$ cat src/rtl/serial_tank.sv
// serial_tank: WORDS x WIDTH-bit serial delay-line store, LSB-first, one bit
// per clock, with per-word load/clear/recirculate, one-digit left shift on
// the write path, and a registered sign test on the selected word's MSB.
module serial_tank #(
  parameter int WIDTH  = 36,
  parameter int WORDS  = 1,
  parameter int WSEL_W = 1
) (
  input  logic                      clk,
  input  logic                      rst_n,
  input  logic                      din,
  input  logic                      load,
  input  logic                      recirc,
  input  logic                      shift,
  input  logic [WSEL_W-1:0]         word_sel,
  input  logic                      out_en,
  input  logic                      sign_req,
  output logic                      dout,
  output logic                      tap,
  output logic [$clog2(WIDTH)-1:0]  bit_pos,
  output logic [WSEL_W-1:0]         word_pos,
  output logic                      word_start,
  output logic                      sign_q,
  output logic                      sign_valid
);

  localparam int BP_W  = $clog2(WIDTH);
  localparam int NBITS = WORDS * WIDTH;
  localparam logic [BP_W-1:0]   BP_MAX = BP_W'(WIDTH - 1);
  localparam logic [WSEL_W-1:0] WP_MAX = WSEL_W'(WORDS - 1);

  logic [NBITS-1:0] store;
  logic             store_out;
  logic             sel;
  logic             ppi;
  logic             ppi_d;
  logic             wbit;

  // Oldest bit sits at index 0; new bits enter at the top.
  assign store_out  = store[0];
  assign tap        = ppi;
  assign dout       = ppi & out_en & sel;
  assign word_start = (bit_pos == '0);

  // Word selection and the bit fed back into the store.
  always_comb begin
    sel  = (WORDS == 1) ? 1'b1 : (word_pos == word_sel);
    ppi  = store_out;
    if (sel) ppi = (store_out & recirc) | (din & load);
    wbit = ppi;
    // Shifting writes the previous digit; digit 0 of the word gets a zero so
    // the MSB of the word never spills into the next word.
    if (shift && sel) wbit = (bit_pos == '0) ? 1'b0 : ppi_d;
  end

  // Delay line and one-digit delay used by the shift path.
  always_ff @(posedge clk) begin
    if (!rst_n) begin
      store <= '0;
      ppi_d <= 1'b0;
    end else begin
      store <= {wbit, store[NBITS-1:1]};
      ppi_d <= ppi;
    end
  end

  // Digit and word position counters identifying store_out.
  always_ff @(posedge clk) begin
    if (!rst_n) begin
      bit_pos  <= '0;
      word_pos <= '0;
    end else if (bit_pos == BP_MAX) begin
      bit_pos <= '0;
      if (word_pos == WP_MAX) word_pos <= '0;
      else                    word_pos <= word_pos + WSEL_W'(1);
    end else begin
      bit_pos <= bit_pos + BP_W'(1);
    end
  end

  // Sign sample of the selected word on its MSB digit.
  always_ff @(posedge clk) begin
    if (!rst_n) begin
      sign_q     <= 1'b0;
      sign_valid <= 1'b0;
    end else begin
      sign_valid <= 1'b0;
      if ((bit_pos == BP_MAX) && sel && sign_req) begin
        sign_q     <= ppi;
        sign_valid <= 1'b1;
      end
    end
  end

endmodule

$ cat config.mk
export PLATFORM = ihp-sg13g2
export DESIGN_NAME = serial_tank
export DESIGN_NICKNAME = d
export VERILOG_FILES = /design/src/rtl/serial_tank.sv
export SDC_FILE = /design/constraint.sdc
export NUM_CORES = 1
export LEC_CHECK = 0
export BUFFER_PORTS_ARGS = -buffer_cell sg13g2_buf_2
export CAP_MARGIN = 30
export CELL_PAD_IN_SITES_DETAIL_PLACEMENT = 1
export CELL_PAD_IN_SITES_GLOBAL_PLACEMENT = 1
export CORE_UTILIZATION = 52
export CTS_BUF_LIST = sg13g2_buf_8
export DETAILED_ROUTE_END_ITERATION = 12
export PLACE_DENSITY = 0.95
export SYNTH_ARGS = -nofsm -noshare
export SYNTH_HDL_FRONTEND = slang
export SYNTH_SLANG_ARGS = --single-unit
$ cat constraint.sdc
create_clock -name clk -period 1.3 [get_ports clk]
set_clock_uncertainty 0.05 [all_clocks]
set_input_delay 0.195 -clock clk [delete_from_list [all_inputs] [get_ports clk]]
set_output_delay 0.195 -clock clk [all_outputs]
set_load 0.02 [all_outputs]
* After elaboration in Yosys (flattened, before gate mapping)
Index checks and enable logic that the tools add are counted.
Widths: inputs -> output; s select.
** Storage, ports and cells
- Flip-flop bits (word level) :: 46
- Latch bits :: 0
- Memory bits (writable) :: 0
- Bits in read-only memories :: 0
- Input bits :: 9
- Logic and storage cells :: 21
- Memories :: 0
** Cells by class
- Add/sub/neg operators :: 2
- $mul :: 0
- Div/mod/pow operators :: 0
- Magnitude comparators :: 0
- Equality and inequality tests :: 1
- Shift-type cells :: 0
- Muxes and demuxes :: 4
- Bitwise gates (word level) :: 5
- Reductions and logical operators :: 3
** Operators by type and width (number)
- $add 6x1->6 const B :: 1
- $eq 6x6->1 const B :: 1
- $logic_not 6->1 :: 1
- $mux 1 :: 4
- $and 1x1->1 :: 3
- $reduce_or 2->1 :: 1
- $add 1x1->1 const B :: 1
- $logic_and 1x1->1 :: 1
- $not 1->1 :: 1
- $or 1x1->1 :: 1

* Longest topological paths before layout
Gate-level depths: netlist (run 1).
- Depth in word-level cells :: 3
- Mapped depth :: 3
- Gate-level depth less buffers :: 3

* Worst setup path before layout (run 1)
Ideal clock, no wire load.
- Path type :: reg-to-reg
- Start :: register bit_pos[3]
- End :: register sign_q
- Arrival time :: 0.732 ns
- Path slack :: 0.396 ns
- Stages on the path, launching flop included :: 4
- Path buffers :: 0
- Cells stage by stage :: dfrbpq_1 or2_1 nor4_2 mux2_1
** Between the ends
- Longest elaborated chain between the ends :: 2
** RTL lines
- start: declaration :: RTL line 20 : output logic [$clog2(WIDTH)-1:0] bit_pos,
- start signal: assignment :: RTL line 77 : bit_pos <= bit_pos + BP_W'(1);
- $eq 6x6->1 :: RTL line 88 : if ((bit_pos == BP_MAX) && sel && sign_req) begin
- $logic_and 1x1->1 :: RTL line 88
- end signal: assignment :: RTL line 89 : sign_q <= ppi;
- end: declaration :: RTL line 23 : output logic sign_q,
No other way between the ends.
A chain may end at the register's enable or synchronous reset.

* Worst setup path after layout (run 1)
- Start :: register bit_pos[0]
- End :: output port word_start
** Between the ends
- Longest elaborated chain between the ends :: 1
** RTL lines
- $logic_not 6->1 :: RTL line 43 : assign word_start = (bit_pos == '0);
- end: declaration :: RTL line 22 : output logic word_start,
No other way between the ends.

==> results of run 1 <==
-- final cells by class --
cell class	instances	area, µm²	share of cell area [%]
multi-input combinational	69	673	18.3
tie	46	334	9.10
clock buffer	9	212	5.79
inverter	4	21.8	0.593
clock inverter	3	16.3	0.445
timing repair buffer	24	207	5.64
sequential	45	2200	60.1
-- sequential cells by signal (all words and copies together) (netlist names) --
signal and count:
ppi_d 1, bit_pos 6, store 36, sign_q 1
sign_valid 1
-- kinds of logic after synthesis --
logic type | share of synthesized area, %
multiplexers | 0.615
AO/OA/AOI/OAI | 2.21
buffers and inverters | 2.03
AND/OR/NAND/NOR | 18.0
XOR/XNOR | 1.97
flip-flops | 74.7
other | 0.492
-- layout by cell type, fill, tap and decap left out --
cell	n
and2_1	38
nor4_2	1
a21o_1	1
tiehi	45
a22oi_1	1
buf_8	9
a21oi_1	1
nor4_1	1
nor3_1	3
buf_2	18
nand2_1	3
nor2b_1	1
dfrbpq_1	45
nor2_1	5
xor2_1	2
nand3_1	1
xnor2_1	2
a221oi_1	1
nand4_1	2
inv_1	7
mux2_1	1
nand2_2	1
buf_1	6
o21ai_1	2
tielo	1
or2_1	2
-- critical path, cell delays in order, from the launching register on --
cell	delay (ns)
dfrbpq_1	0.25
nor3_1	0.18
and2_1	0.13
buf_2	0.10
-- stage by stage --
step | power (W) | util (%) | cell area, µm² | setup WS (ns)
2_1_floorplan | 0.00196 | - | 3270 | 0.396
3_5_place_dp | 0.00199 | 64.0 | 3440 | 0.371
4_1_cts | 0.00285 | 68.2 | 3670 | 0.226
3_3_place_gp | 0.00199 | 64.0 | 3440 | 0.386
6_report | 0.00284 | 68.2 | 3670 | 0.234
5_1_grt | 0.00292 | 68.2 | 3670 | 0.168
-- layer usage --
metal / up-vias / global-route usage [%]
Metal1: 535 / -
Metal2: 479 / 18.6
Metal3: 11 / 7.90
Metal4: 0 / 0
Metal5: - / 0
-- final timing paths --
check,start,endpoint,slack (ns),cells after the start
hold / removal,rst_n,store[2],0.18,2
setup reg to reg,bit_pos[0],sign_q,0.37,3
setup / recovery,bit_pos[0],word_start,0.23,3
hold reg to reg,store[15],store[14],0.21,1
-- power by group --
part	total (W)	internal [W]	switching [W]
Combinational	0.0000806	0.0000252	0.0000554
Clock	0.000863	0.000515	0.000348
Sequential	0.00190	0.00189	0.0000106
Total	0.00284	0.00243	0.000414
==> impl_metrics.py, run 1 <==
metrics = {
    "critical_path": {
        "critPathMaxFanout": 8,
        "crit_arrival_ns": 0.82,
        "path_class": "reg2out",
        "startpoint_type": "flip-flop",
        "worstPathRequired_ns": 1.05,
        "worstSetupEndpointType": "primary output",
    },
    "layout": {
        "finalNetCount": 208,
        "final_cells": 200,
        "fillers": 310,
        "drive_gt1_share_pct": 14.5,
        "antenna_cells": 0,
        "synthToLayoutAreaGrowth_pct": 24.3,
    },
    "timing": {
        "hold_viol_final": 0,
        "hold-worst-slack_ns": 0.183,
        "timing.final.crit_period_ns": 1.07,
        "finalCritPeriodShare_pct": 82.0,
        "max_slew.worst_pin.slew_ns": 0.175,
        "report.final.slew_viol_count": 0,
        "tns_ns": 0,
        "rsz0062_at_grt": "false",
        "drv_fanout": 0,
        "setup_viol": 0,
        "fmax_mhz": 938,
        "slew-limit-headroom_pct": 93.0,
    },
    "route": {
        "drc": 0,
        "dr.max_layer_used": "Metal4",
        "drt_iter0_markers": 73,
        "detail_route.vias_per_cell": 5.13,
        "wl_metal2_um": 3100,
        "ant_nets": 0,
        "metal4WireLength_um": 69,
        "metal3_length_um": 1740,
        "first_pass_iters": 4,
        "drt_wl_total_um": 4910,
        "wl_per_cell_um": 24.5,
        "vias": 1025,
    },
    "yosys": {
        "syn_inst": 125,
        "yosysMostFrequentCell": "dfrbpq_1",
        "synth_cell_types": 25,
        "synth_area_leaders": "dfrbpq_1, and2_1, nor2_1",
        "synthTopCellsByCount": "dfrbpq_1, and2_1, nor2_1",
        "syn_area_mm2": 0.00295,
        "synth_ff_type": "dfrbpq_1",
        "synth_largest_area_cell": "dfrbpq_1",
        "synth.avg_cell_area_um2": 23.6,
        "yosysSeqAreaShare_pct": 74.7,
        "synth_seq_cells": 45,
        "synth_top_area_share_pct": 74.7,
        "yosysWarningCount": 1,
    },
    "place": {
        "numPortBuffers": 18,
        "hpwl_um": 3170,
        "numPlacedInstances": 188,
        "routabilityCongestion": 0.473,
    },
    "die": {
        "taps": 0,
        "row_count": 19,
        "initial_core_util_pct": 54.9,
        "die-height_um": 110,
        "ios": 21,
        "die_w_um": 110,
        "dieArea_mm2": 0.0122,
        "core_area_mm2": 0.00538,
    },
    "clock_network": {
        "cts_tree": "done",
        "clk_latency_ns": 0.17,
        "cts_resized": 0,
        "cts_buffer_depth": 2,
        "clkTransAtPathRegs_ns": 0.03,
        "htree_levels": 3,
        "cts_num_sinks": 45,
        "numCtsBuffers": 9,
        "cts_root_buf": "buf_8",
        "cts_setup_buffers": 0,
        "hold_buffers": 0,
    },
    "status": {
        "status": "finished, final reports clean",
    },
    "pwr": {
        "ir_drop_mv": 3.93,
        "p_leak_nw": 107,
        "power_density_mw_per_mm2": 775,
    },
    "global_route": {
        "grt_pass1_wl_um": 7700,
        "grt_start_max_net_pins": 9,
        "grt_use_total_pct": 6.27,
        "antenna_found_initial": 0,
        "grt_pass1_vias": 1139,
        "grt_overflow": 0,
    },
    "min_path": {
        "min-delay-path-class": "in2reg",
    },
    "run": {
        "maxCapViolations": 0,
    },
}
(Power assumes the default switching activity.)
==> inputs of run 2 (changes only) <==
--- a/config.mk
+++ b/config.mk
@@ -5,14 +5,15 @@
 export SDC_FILE = /design/constraint.sdc
 export NUM_CORES = 1
 export LEC_CHECK = 0
+export ABC_AREA = 1
 export BUFFER_PORTS_ARGS = -buffer_cell sg13g2_buf_2
 export CAP_MARGIN = 30
 export CELL_PAD_IN_SITES_DETAIL_PLACEMENT = 1
 export CELL_PAD_IN_SITES_GLOBAL_PLACEMENT = 1
-export CORE_UTILIZATION = 52
+export CORE_UTILIZATION = 47
 export CTS_BUF_LIST = sg13g2_buf_8
 export DETAILED_ROUTE_END_ITERATION = 12
-export PLACE_DENSITY = 0.95
+export PLACE_DENSITY = 0.89
 export SYNTH_ARGS = -nofsm -noshare
 export SYNTH_HDL_FRONTEND = slang
 export SYNTH_SLANG_ARGS = --single-unit
==> constraint.sdc (replaced) <==
create_clock -name clk -period 1.08 [get_ports clk]
set_clock_uncertainty 0.05 [all_clocks]
set_input_delay 0.162 -clock clk [delete_from_list [all_inputs] [get_ports clk]]
set_output_delay 0.162 -clock clk [all_outputs]
set_load 0.02 [all_outputs]
==> impl_metrics.py, run 2 <==
metrics = {
    "critical_path": {
        "cp_cell_sequence": "nor2_2, nand2_2, nor2_1, nand2_1, inv_1, buf_2",
        "worstPathRequired_ns": 0.87,
        "r2r-end": "bit_pos[5]",
        "worstSetupEndpointType": "primary output",
        "slowest_stage": "dfrbpq_1",
        "critPathMaxStageDelay_ns": 0.21,
        "crit_cells": 6,
        "path_class": "reg2out",
        "crit_arrival_ns": 0.78,
        "critPathMaxFanout": 5,
        "rrSetupSlack_ns": 0.21,
        "crit_family": "simple AND/OR/NAND/NOR gates",
        "rr_startpoint": "bit_pos[0]",
        "startpoint_type": "flip-flop",
        "crit_buf_inv": 2,
        "r2r_cells": 5,
    },
    "global_route": {
        "grt_overflow": 0,
        "grtUsagemetal4_pct": 0,
        "grt_use_total_pct": 4.86,
        "gr-usage-metal3_pct": 5.98,
        "grt_pass1_vias": 1108,
        "grt_use_metal2_pct": 14.7,
        "grt_start_max_net_pins": 9,
        "antenna_found_initial": 0,
        "grt_pass1_wl_um": 6960,
        "busiest_layer": "Metal2",
    },
    "clock_network": {
        "cts_num_sinks": 45,
        "clkTransAtPathRegs_ns": 0.03,
        "cts_setup_buffers": 0,
        "cts_tree": "done",
        "numCtsBuffers": 9,
        "clk_latency_ns": 0.17,
        "cts_resized": 0,
        "htree_levels": 3,
        "cts_root_buf": "buf_8",
        "hold_buffers": 0,
        "cts_buffer_depth": 2,
    },
    "route": {
        "ant_nets": 0,
        "drc": 0,
        "wl_per_cell_um": 17.7,
        "drt_wl_total_um": 4280,
        "drt_iter0_markers": 40,
        "vias": 1021,
        "detail_route.vias_per_cell": 4.22,
        "first_pass_iters": 4,
    },
    "die": {
        "taps": 0,
        "die-height_um": 116,
        "initial_core_util_pct": 48.4,
        "core_area_mm2": 0.00640,
        "ios": 21,
        "dieArea_mm2": 0.0135,
        "die_w_um": 116,
        "row_count": 21,
    },
    "layout": {
        "final_area_mm2": 0.00382,
        "fillers": 426,
        "antenna_cells": 0,
        "layout_common_cells": "dfrbpq_1, tiehi, inv_1, nand2_1, buf_2",
        "regMostFlops": "store",
        "synthToLayoutAreaGrowth_pct": 23.5,
        "top_regs": "store: 36 flops, bit_pos: 6 flops",
        "largest_reg_flops": 36,
        "drive_gt1_share_pct": 16.5,
        "finalNetCount": 250,
    },
    "yosys": {
        "synth_cell_types": 20,
        "synth_seq_cells": 45,
        "synthTopCellsByCount": "dfrbpq_1, inv_1, nand2_1",
        "yosysSeqAreaShare_pct": 71.2,
        "syn_inst": 167,
        "yosysWarningCount": 1,
        "synth.avg_cell_area_um2": 18.5,
        "synth_ff_type": "dfrbpq_1",
        "synth_largest_area_cell": "dfrbpq_1",
        "syn_area_mm2": 0.00310,
        "yosysMostFrequentCell": "dfrbpq_1",
        "synth_area_leaders": "dfrbpq_1, nand2_1, inv_1",
        "synth_top_area_share_pct": 71.2,
    },
    "pwr": {
        "clkPwrFrac_pct": 29.9,
        "p_leak_nw": 153,
        "swShare_pct": 13.7,
        "power_density_mw_per_mm2": 885,
        "power.internal_w": 0.00292,
        "p_seq_share_pct": 67.3,
        "switchingPower_w": 0.000462,
        "comb_power_share_pct": 2.8,
        "ir_drop_mv": 4.53,
    },
    "min_path": {
        "min-delay-path-class": "in2reg",
        "hold_depth": 3,
        "hp-start": "sign_req",
        "holdPathEnd": "sign_valid",
    },
    "place": {
        "numPortBuffers": 18,
        "dpl-instance-area_mm2": 0.00359,
        "routabilityCongestion": 0.452,
        "hpwl_um": 3310,
    },
    "timing": {
        "slew-limit-headroom_pct": 93.9,
        "setup_viol": 0,
        "fmax_mhz": 1010,
        "timing.final.crit_period_ns": 0.991,
        "rsz0062_at_grt": "false",
        "drv_fanout": 0,
        "max_slew.worst_pin.slew_ns": 0.153,
        "finalCritPeriodShare_pct": 91.7,
        "tns_ns": 0,
        "report.final.slew_viol_count": 0,
        "hold_viol_final": 0,
    },
    "status": {
        "status": "finished, final reports clean",
    },
    "run": {
        "maxCapViolations": 0,
    },
}
[run 2: changes by cell type in the layout (fill, tap and decap cells not counted), sizes merged, moves of 3 or more]
cell / previous run / this run
and2: 38 / 1
inv: 7 / 45
nand2: 4 / 44
nand3: 1 / 4
nor2: 5 / 14
[run 2: routing by layer]
layer   wire length [µm]  part of all wire [%]
Metal2              2910                    68
Metal3              1350                    32
Metal4                18                  0.42
Metal5                 0                     0
[run 2: metrics by stage]
stage / util (%) / hold WS [ns] / cells / total power (W) / setup slack (ns)
4_1_cts: 59.7 / 0.112 / 242 / 0.00341 / 0.0787
5_1_grt: 59.7 / 0.117 / 242 / 0.00348 / 0.0141
6_report: 59.7 / 0.119 / 242 / 0.00338 / 0.0894
3_5_place_dp: 56.2 / 0.198 / 230 / 0.00239 / 0.221
2_1_floorplan: - / 0.191 / 211 / 0.00236 / 0.259
3_3_place_gp: 56.2 / 0.193 / 230 / 0.00239 / 0.253
[run 2: final cells by class]
| cell class | instances | area, µm² | area share, % |
|---|---|---|---|
| Sequential cell | 45 | 2200 | 57.7 |
| Multi-Input combinational cell | 73 | 602 | 15.8 |
| Tie cell | 46 | 334 | 8.73 |
| Inverter | 42 | 230 | 6.03 |
| Timing Repair Buffer | 24 | 223 | 5.84 |
| Clock buffer | 9 | 212 | 5.55 |
| Clock inverter | 3 | 16.3 | 0.427 |
[run 2: cells by family (layout without fill, tap and decap cells)]
family / Yosys count / count (layout) / share of synthesized area, %
AO/OA/AOI/OAI: 1 / 1 / 0.293
buffers and inverters: 47 / 78 / 8.85
other: 2 / 46 / 0.469
flip-flops: 45 / 45 / 71.2
AND/OR/NAND/NOR: 72 / 72 / 19.2
[run 2: worst min-delay path: stages]
cell     delay (ns)
buf_2          0.07
nand2_2        0.04
nor2_1         0.03
[run 2: worst max path at each step]
stage | start | to | slack [ns]
3_5_place_dp | bit_pos[0] | bit_pos[5] | 0.22
2_1_floorplan | bit_pos[5] | sign_q | 0.26
5_1_grt | bit_pos[4] | word_start | 0.01
4_1_cts | bit_pos[4] | word_start | 0.08
3_3_place_gp | bit_pos[0] | bit_pos[5] | 0.25
6_report | bit_pos[4] | word_start | 0.09
[run 2: power by group through the flow]
stage,Clock [W],Combinational [W],Sequential [W]
2_1_floorplan,0,0.0000552,0.00230
3_3_place_gp,0,0.0000903,0.00230
3_5_place_dp,0,0.0000923,0.00230
4_1_cts,0.00104,0.0000927,0.00228
5_1_grt,0.00110,0.000108,0.00228
6_report,0.00101,0.0000952,0.00228
==> inputs of run 3 (changes only) <==
--- a/config.mk
+++ b/config.mk
@@ -10,10 +10,10 @@
 export CAP_MARGIN = 30
 export CELL_PAD_IN_SITES_DETAIL_PLACEMENT = 1
 export CELL_PAD_IN_SITES_GLOBAL_PLACEMENT = 1
-export CORE_UTILIZATION = 47
+export CORE_UTILIZATION = 42
 export CTS_BUF_LIST = sg13g2_buf_8
 export DETAILED_ROUTE_END_ITERATION = 12
-export PLACE_DENSITY = 0.89
+export PLACE_DENSITY = 0.85
 export SYNTH_ARGS = -nofsm -noshare
 export SYNTH_HDL_FRONTEND = slang
 export SYNTH_SLANG_ARGS = --single-unit
==> constraint.sdc (replaced) <==
create_clock -name clk -period 0.9 [get_ports clk]
set_clock_uncertainty 0.05 [all_clocks]
set_input_delay 0.135 -clock clk [delete_from_list [all_inputs] [get_ports clk]]
set_output_delay 0.135 -clock clk [all_outputs]
set_load 0.02 [all_outputs]
==> impl_metrics.py, run 3 (synthesized netlist as in run 2, its figures left out) <==
metrics = {
    "place": {
        "pre_cts_slack_ns": 0.0850,
        "dpl-instance-area_mm2": 0.00364,
        "routabilityCongestion": 0.436,
        "hpwl_um": 3160,
        "numPortBuffers": 18,
        "numPlacedInstances": 232,
    },
    "min_path": {
        "hold_depth": 3,
        "min-delay-path-class": "in2reg",
        "hp-start": "sign_req",
        "holdPathEnd": "sign_valid",
    },
    "global_route": {
        "grt_start_max_net_pins": 9,
        "grt_use_total_pct": 4.62,
        "grt_overflow": 0,
        "grt_pass1_wl_um": 7030,
        "grt_pass1_vias": 1184,
        "antenna_found_initial": 0,
    },
    "pwr": {
        "ir_drop_mv": 13.5,
        "switchingPower_w": 0.000585,
        "p_leak_nw": 188,
        "swShare_pct": 14.2,
        "comb_power_share_pct": 3.5,
        "power.internal_w": 0.00353,
        "p_seq_share_pct": 66.5,
        "power_density_mw_per_mm2": 1040,
        "finalPower_w": 0.00411,
        "clkPwrFrac_pct": 30.0,
    },
    "layout": {
        "final_area_mm2": 0.00396,
        "finalNetCount": 254,
        "layout_commonest_cell": "tiehi",
        "synthToLayoutAreaGrowth_pct": 27.8,
        "regMostFlops": "store",
        "layout_common_cells": "tiehi, inv_1, dfrbpq_1, nand2_1, buf_2",
        "seq_area_mm2": 0.00221,
        "drive_gt1_share_pct": 24.4,
        "multi_input_area_um2": 637,
        "antenna_cells": 0,
        "fillers": 492,
        "top_regs": "store: 36 flops, bit_pos: 6 flops",
        "final_cells": 246,
        "largest_reg_flops": 36,
    },
    "clock_network": {
        "clk_latency_ns": 0.17,
        "cts_tree": "done",
        "hold_buffers": 0,
        "cts_buffer_depth": 2,
        "cts_root_buf": "buf_8",
        "clkTransAtPathRegs_ns": 0.03,
        "cts_num_sinks": 45,
        "numCtsBuffers": 9,
        "htree_levels": 3,
    },
    "critical_path": {
        "slowest_stage": "dfrbpq_1",
        "rrSetupSlack_ns": 0.01,
        "crit_buf_inv": 2,
        "worstSetupEndpointType": "primary output",
        "r2r_cells": 6,
        "r2r-end": "bit_pos[5]",
        "rr_startpoint": "bit_pos[2]",
        "cp_cell_sequence": "nor2_2, nand2_2, nor2_2, nand2_2, inv_4, buf_8",
        "crit_family": "simple AND/OR/NAND/NOR gates",
        "critPathMaxStageDelay_ns": 0.18,
        "startpoint_type": "flip-flop",
        "crit_arrival_ns": 0.75,
        "worstPathRequired_ns": 0.71,
        "critPathMaxFanout": 2,
        "path_class": "reg2out",
    },
    "route": {
        "vias": 1063,
        "metal3_length_um": 1640,
        "ant_nets": 0,
        "detail_route.vias_per_cell": 4.32,
        "wl_metal2_um": 2690,
        "metal4WireLength_um": 7,
        "wl_per_cell_um": 17.6,
        "drt_wl_total_um": 4340,
        "first_pass_iters": 4,
        "drc": 0,
        "drt_iter0_markers": 25,
    },
    "timing": {
        "fmax_mhz": 1070,
        "finalCritPeriodShare_pct": 104,
        "slew-limit-headroom_pct": 93.0,
        "setup_viol": 1,
        "timing.final.crit_period_ns": 0.936,
        "setup_slack_ns": -0.0363,
        "hold_viol_final": 0,
        "max_slew.worst_pin.slew_ns": 0.175,
        "tns_ns": -0.0363,
        "drv_fanout": 0,
        "report.final.slew_viol_count": 0,
        "rsz0062_at_grt": "true",
    },
    "status": {
        "status": "finished, violations left",
        "violations": "negative setup slack",
    },
    "die": {
        "core_area_mm2": 0.00711,
        "dieArea_mm2": 0.0146,
        "row_count": 22,
        "die_w_um": 121,
        "ios": 21,
        "taps": 0,
        "initial_core_util_pct": 43.6,
        "die-height_um": 121,
    },
    "run": {
        "maxCapViolations": 0,
    },
}
[run 3: cell count changes in the layout (fill, tap and decap cells not counted), moves of 3 or more]
cell,delta
buf_8,+3
dfrbpq_1,-5
nor3_2,+3
nor3_1,-3
inv_1,-4
inv_2,+3
dfrbpq_2,+5
[run 3: area by class of cell]
class / instances / share of cell area, %
clock buffers: 9 / 5.36
flip-flops and latches: 45 / 55.9
tie cells: 46 / 8.44
clock inverters: 3 / 0.413
multi-input cells: 73 / 16.1
repair buffers: 28 / 7.66
inverters: 42 / 6.10
[run 3: how the worst max path moves through the flow]
stage / end / from / cells after the start / slack (ns)
CTS: word_start / bit_pos[2] / 6 / 0.0002
detailed placement: bit_pos[3] / bit_pos[3] / 6 / 0.09
floorplan: sign_q / bit_pos[5] / 5 / 0.08
finish: word_start / bit_pos[4] / 6 / -0.04
global placement: bit_pos[5] / bit_pos[0] / 5 / 0.1
global route: word_start / bit_pos[3] / 6 / -0.08
[run 3: repair_timing]
item                                    CTS  global route
resized for setup                         6            13
endpoints found under the setup margin    1             6
pin swaps                                 0             3
setup buffers                             3             0
[run 3: power groups by stage]
stage,registers [W],logic [W],clock network (W)
2_1_floorplan,0.00276,0.0000663,0
3_3_place_gp,0.00276,0.000117,0
3_5_place_dp,0.00276,0.000118,0
4_1_cts,0.00273,0.000134,0.00127
5_1_grt,0.00273,0.000161,0.00135
6_report,0.00273,0.000146,0.00123
[run 3: through the flow]
step	hold slack, ns	utilization, %
final	0.0848	55.7
after global routing	0.0726	55.7
after CTS	0.0752	55.1
after detailed placement	0.198	51.3
after global placement	0.193	51.3
after floorplan	0.176	-
[run 3: worst min-delay path, cell delays in order]
cell     delay [ns]
buf_2          0.07
nand2_2        0.04
nor2_1         0.03
[run 3: layer usage]
layer   share of wire (%)  vias up  track usage, %
Metal4               0.16        0               0
Metal1                  -      621               -
Metal2                 62      440            13.1
Metal3                 38        2            6.21
Metal5                  0        -               0
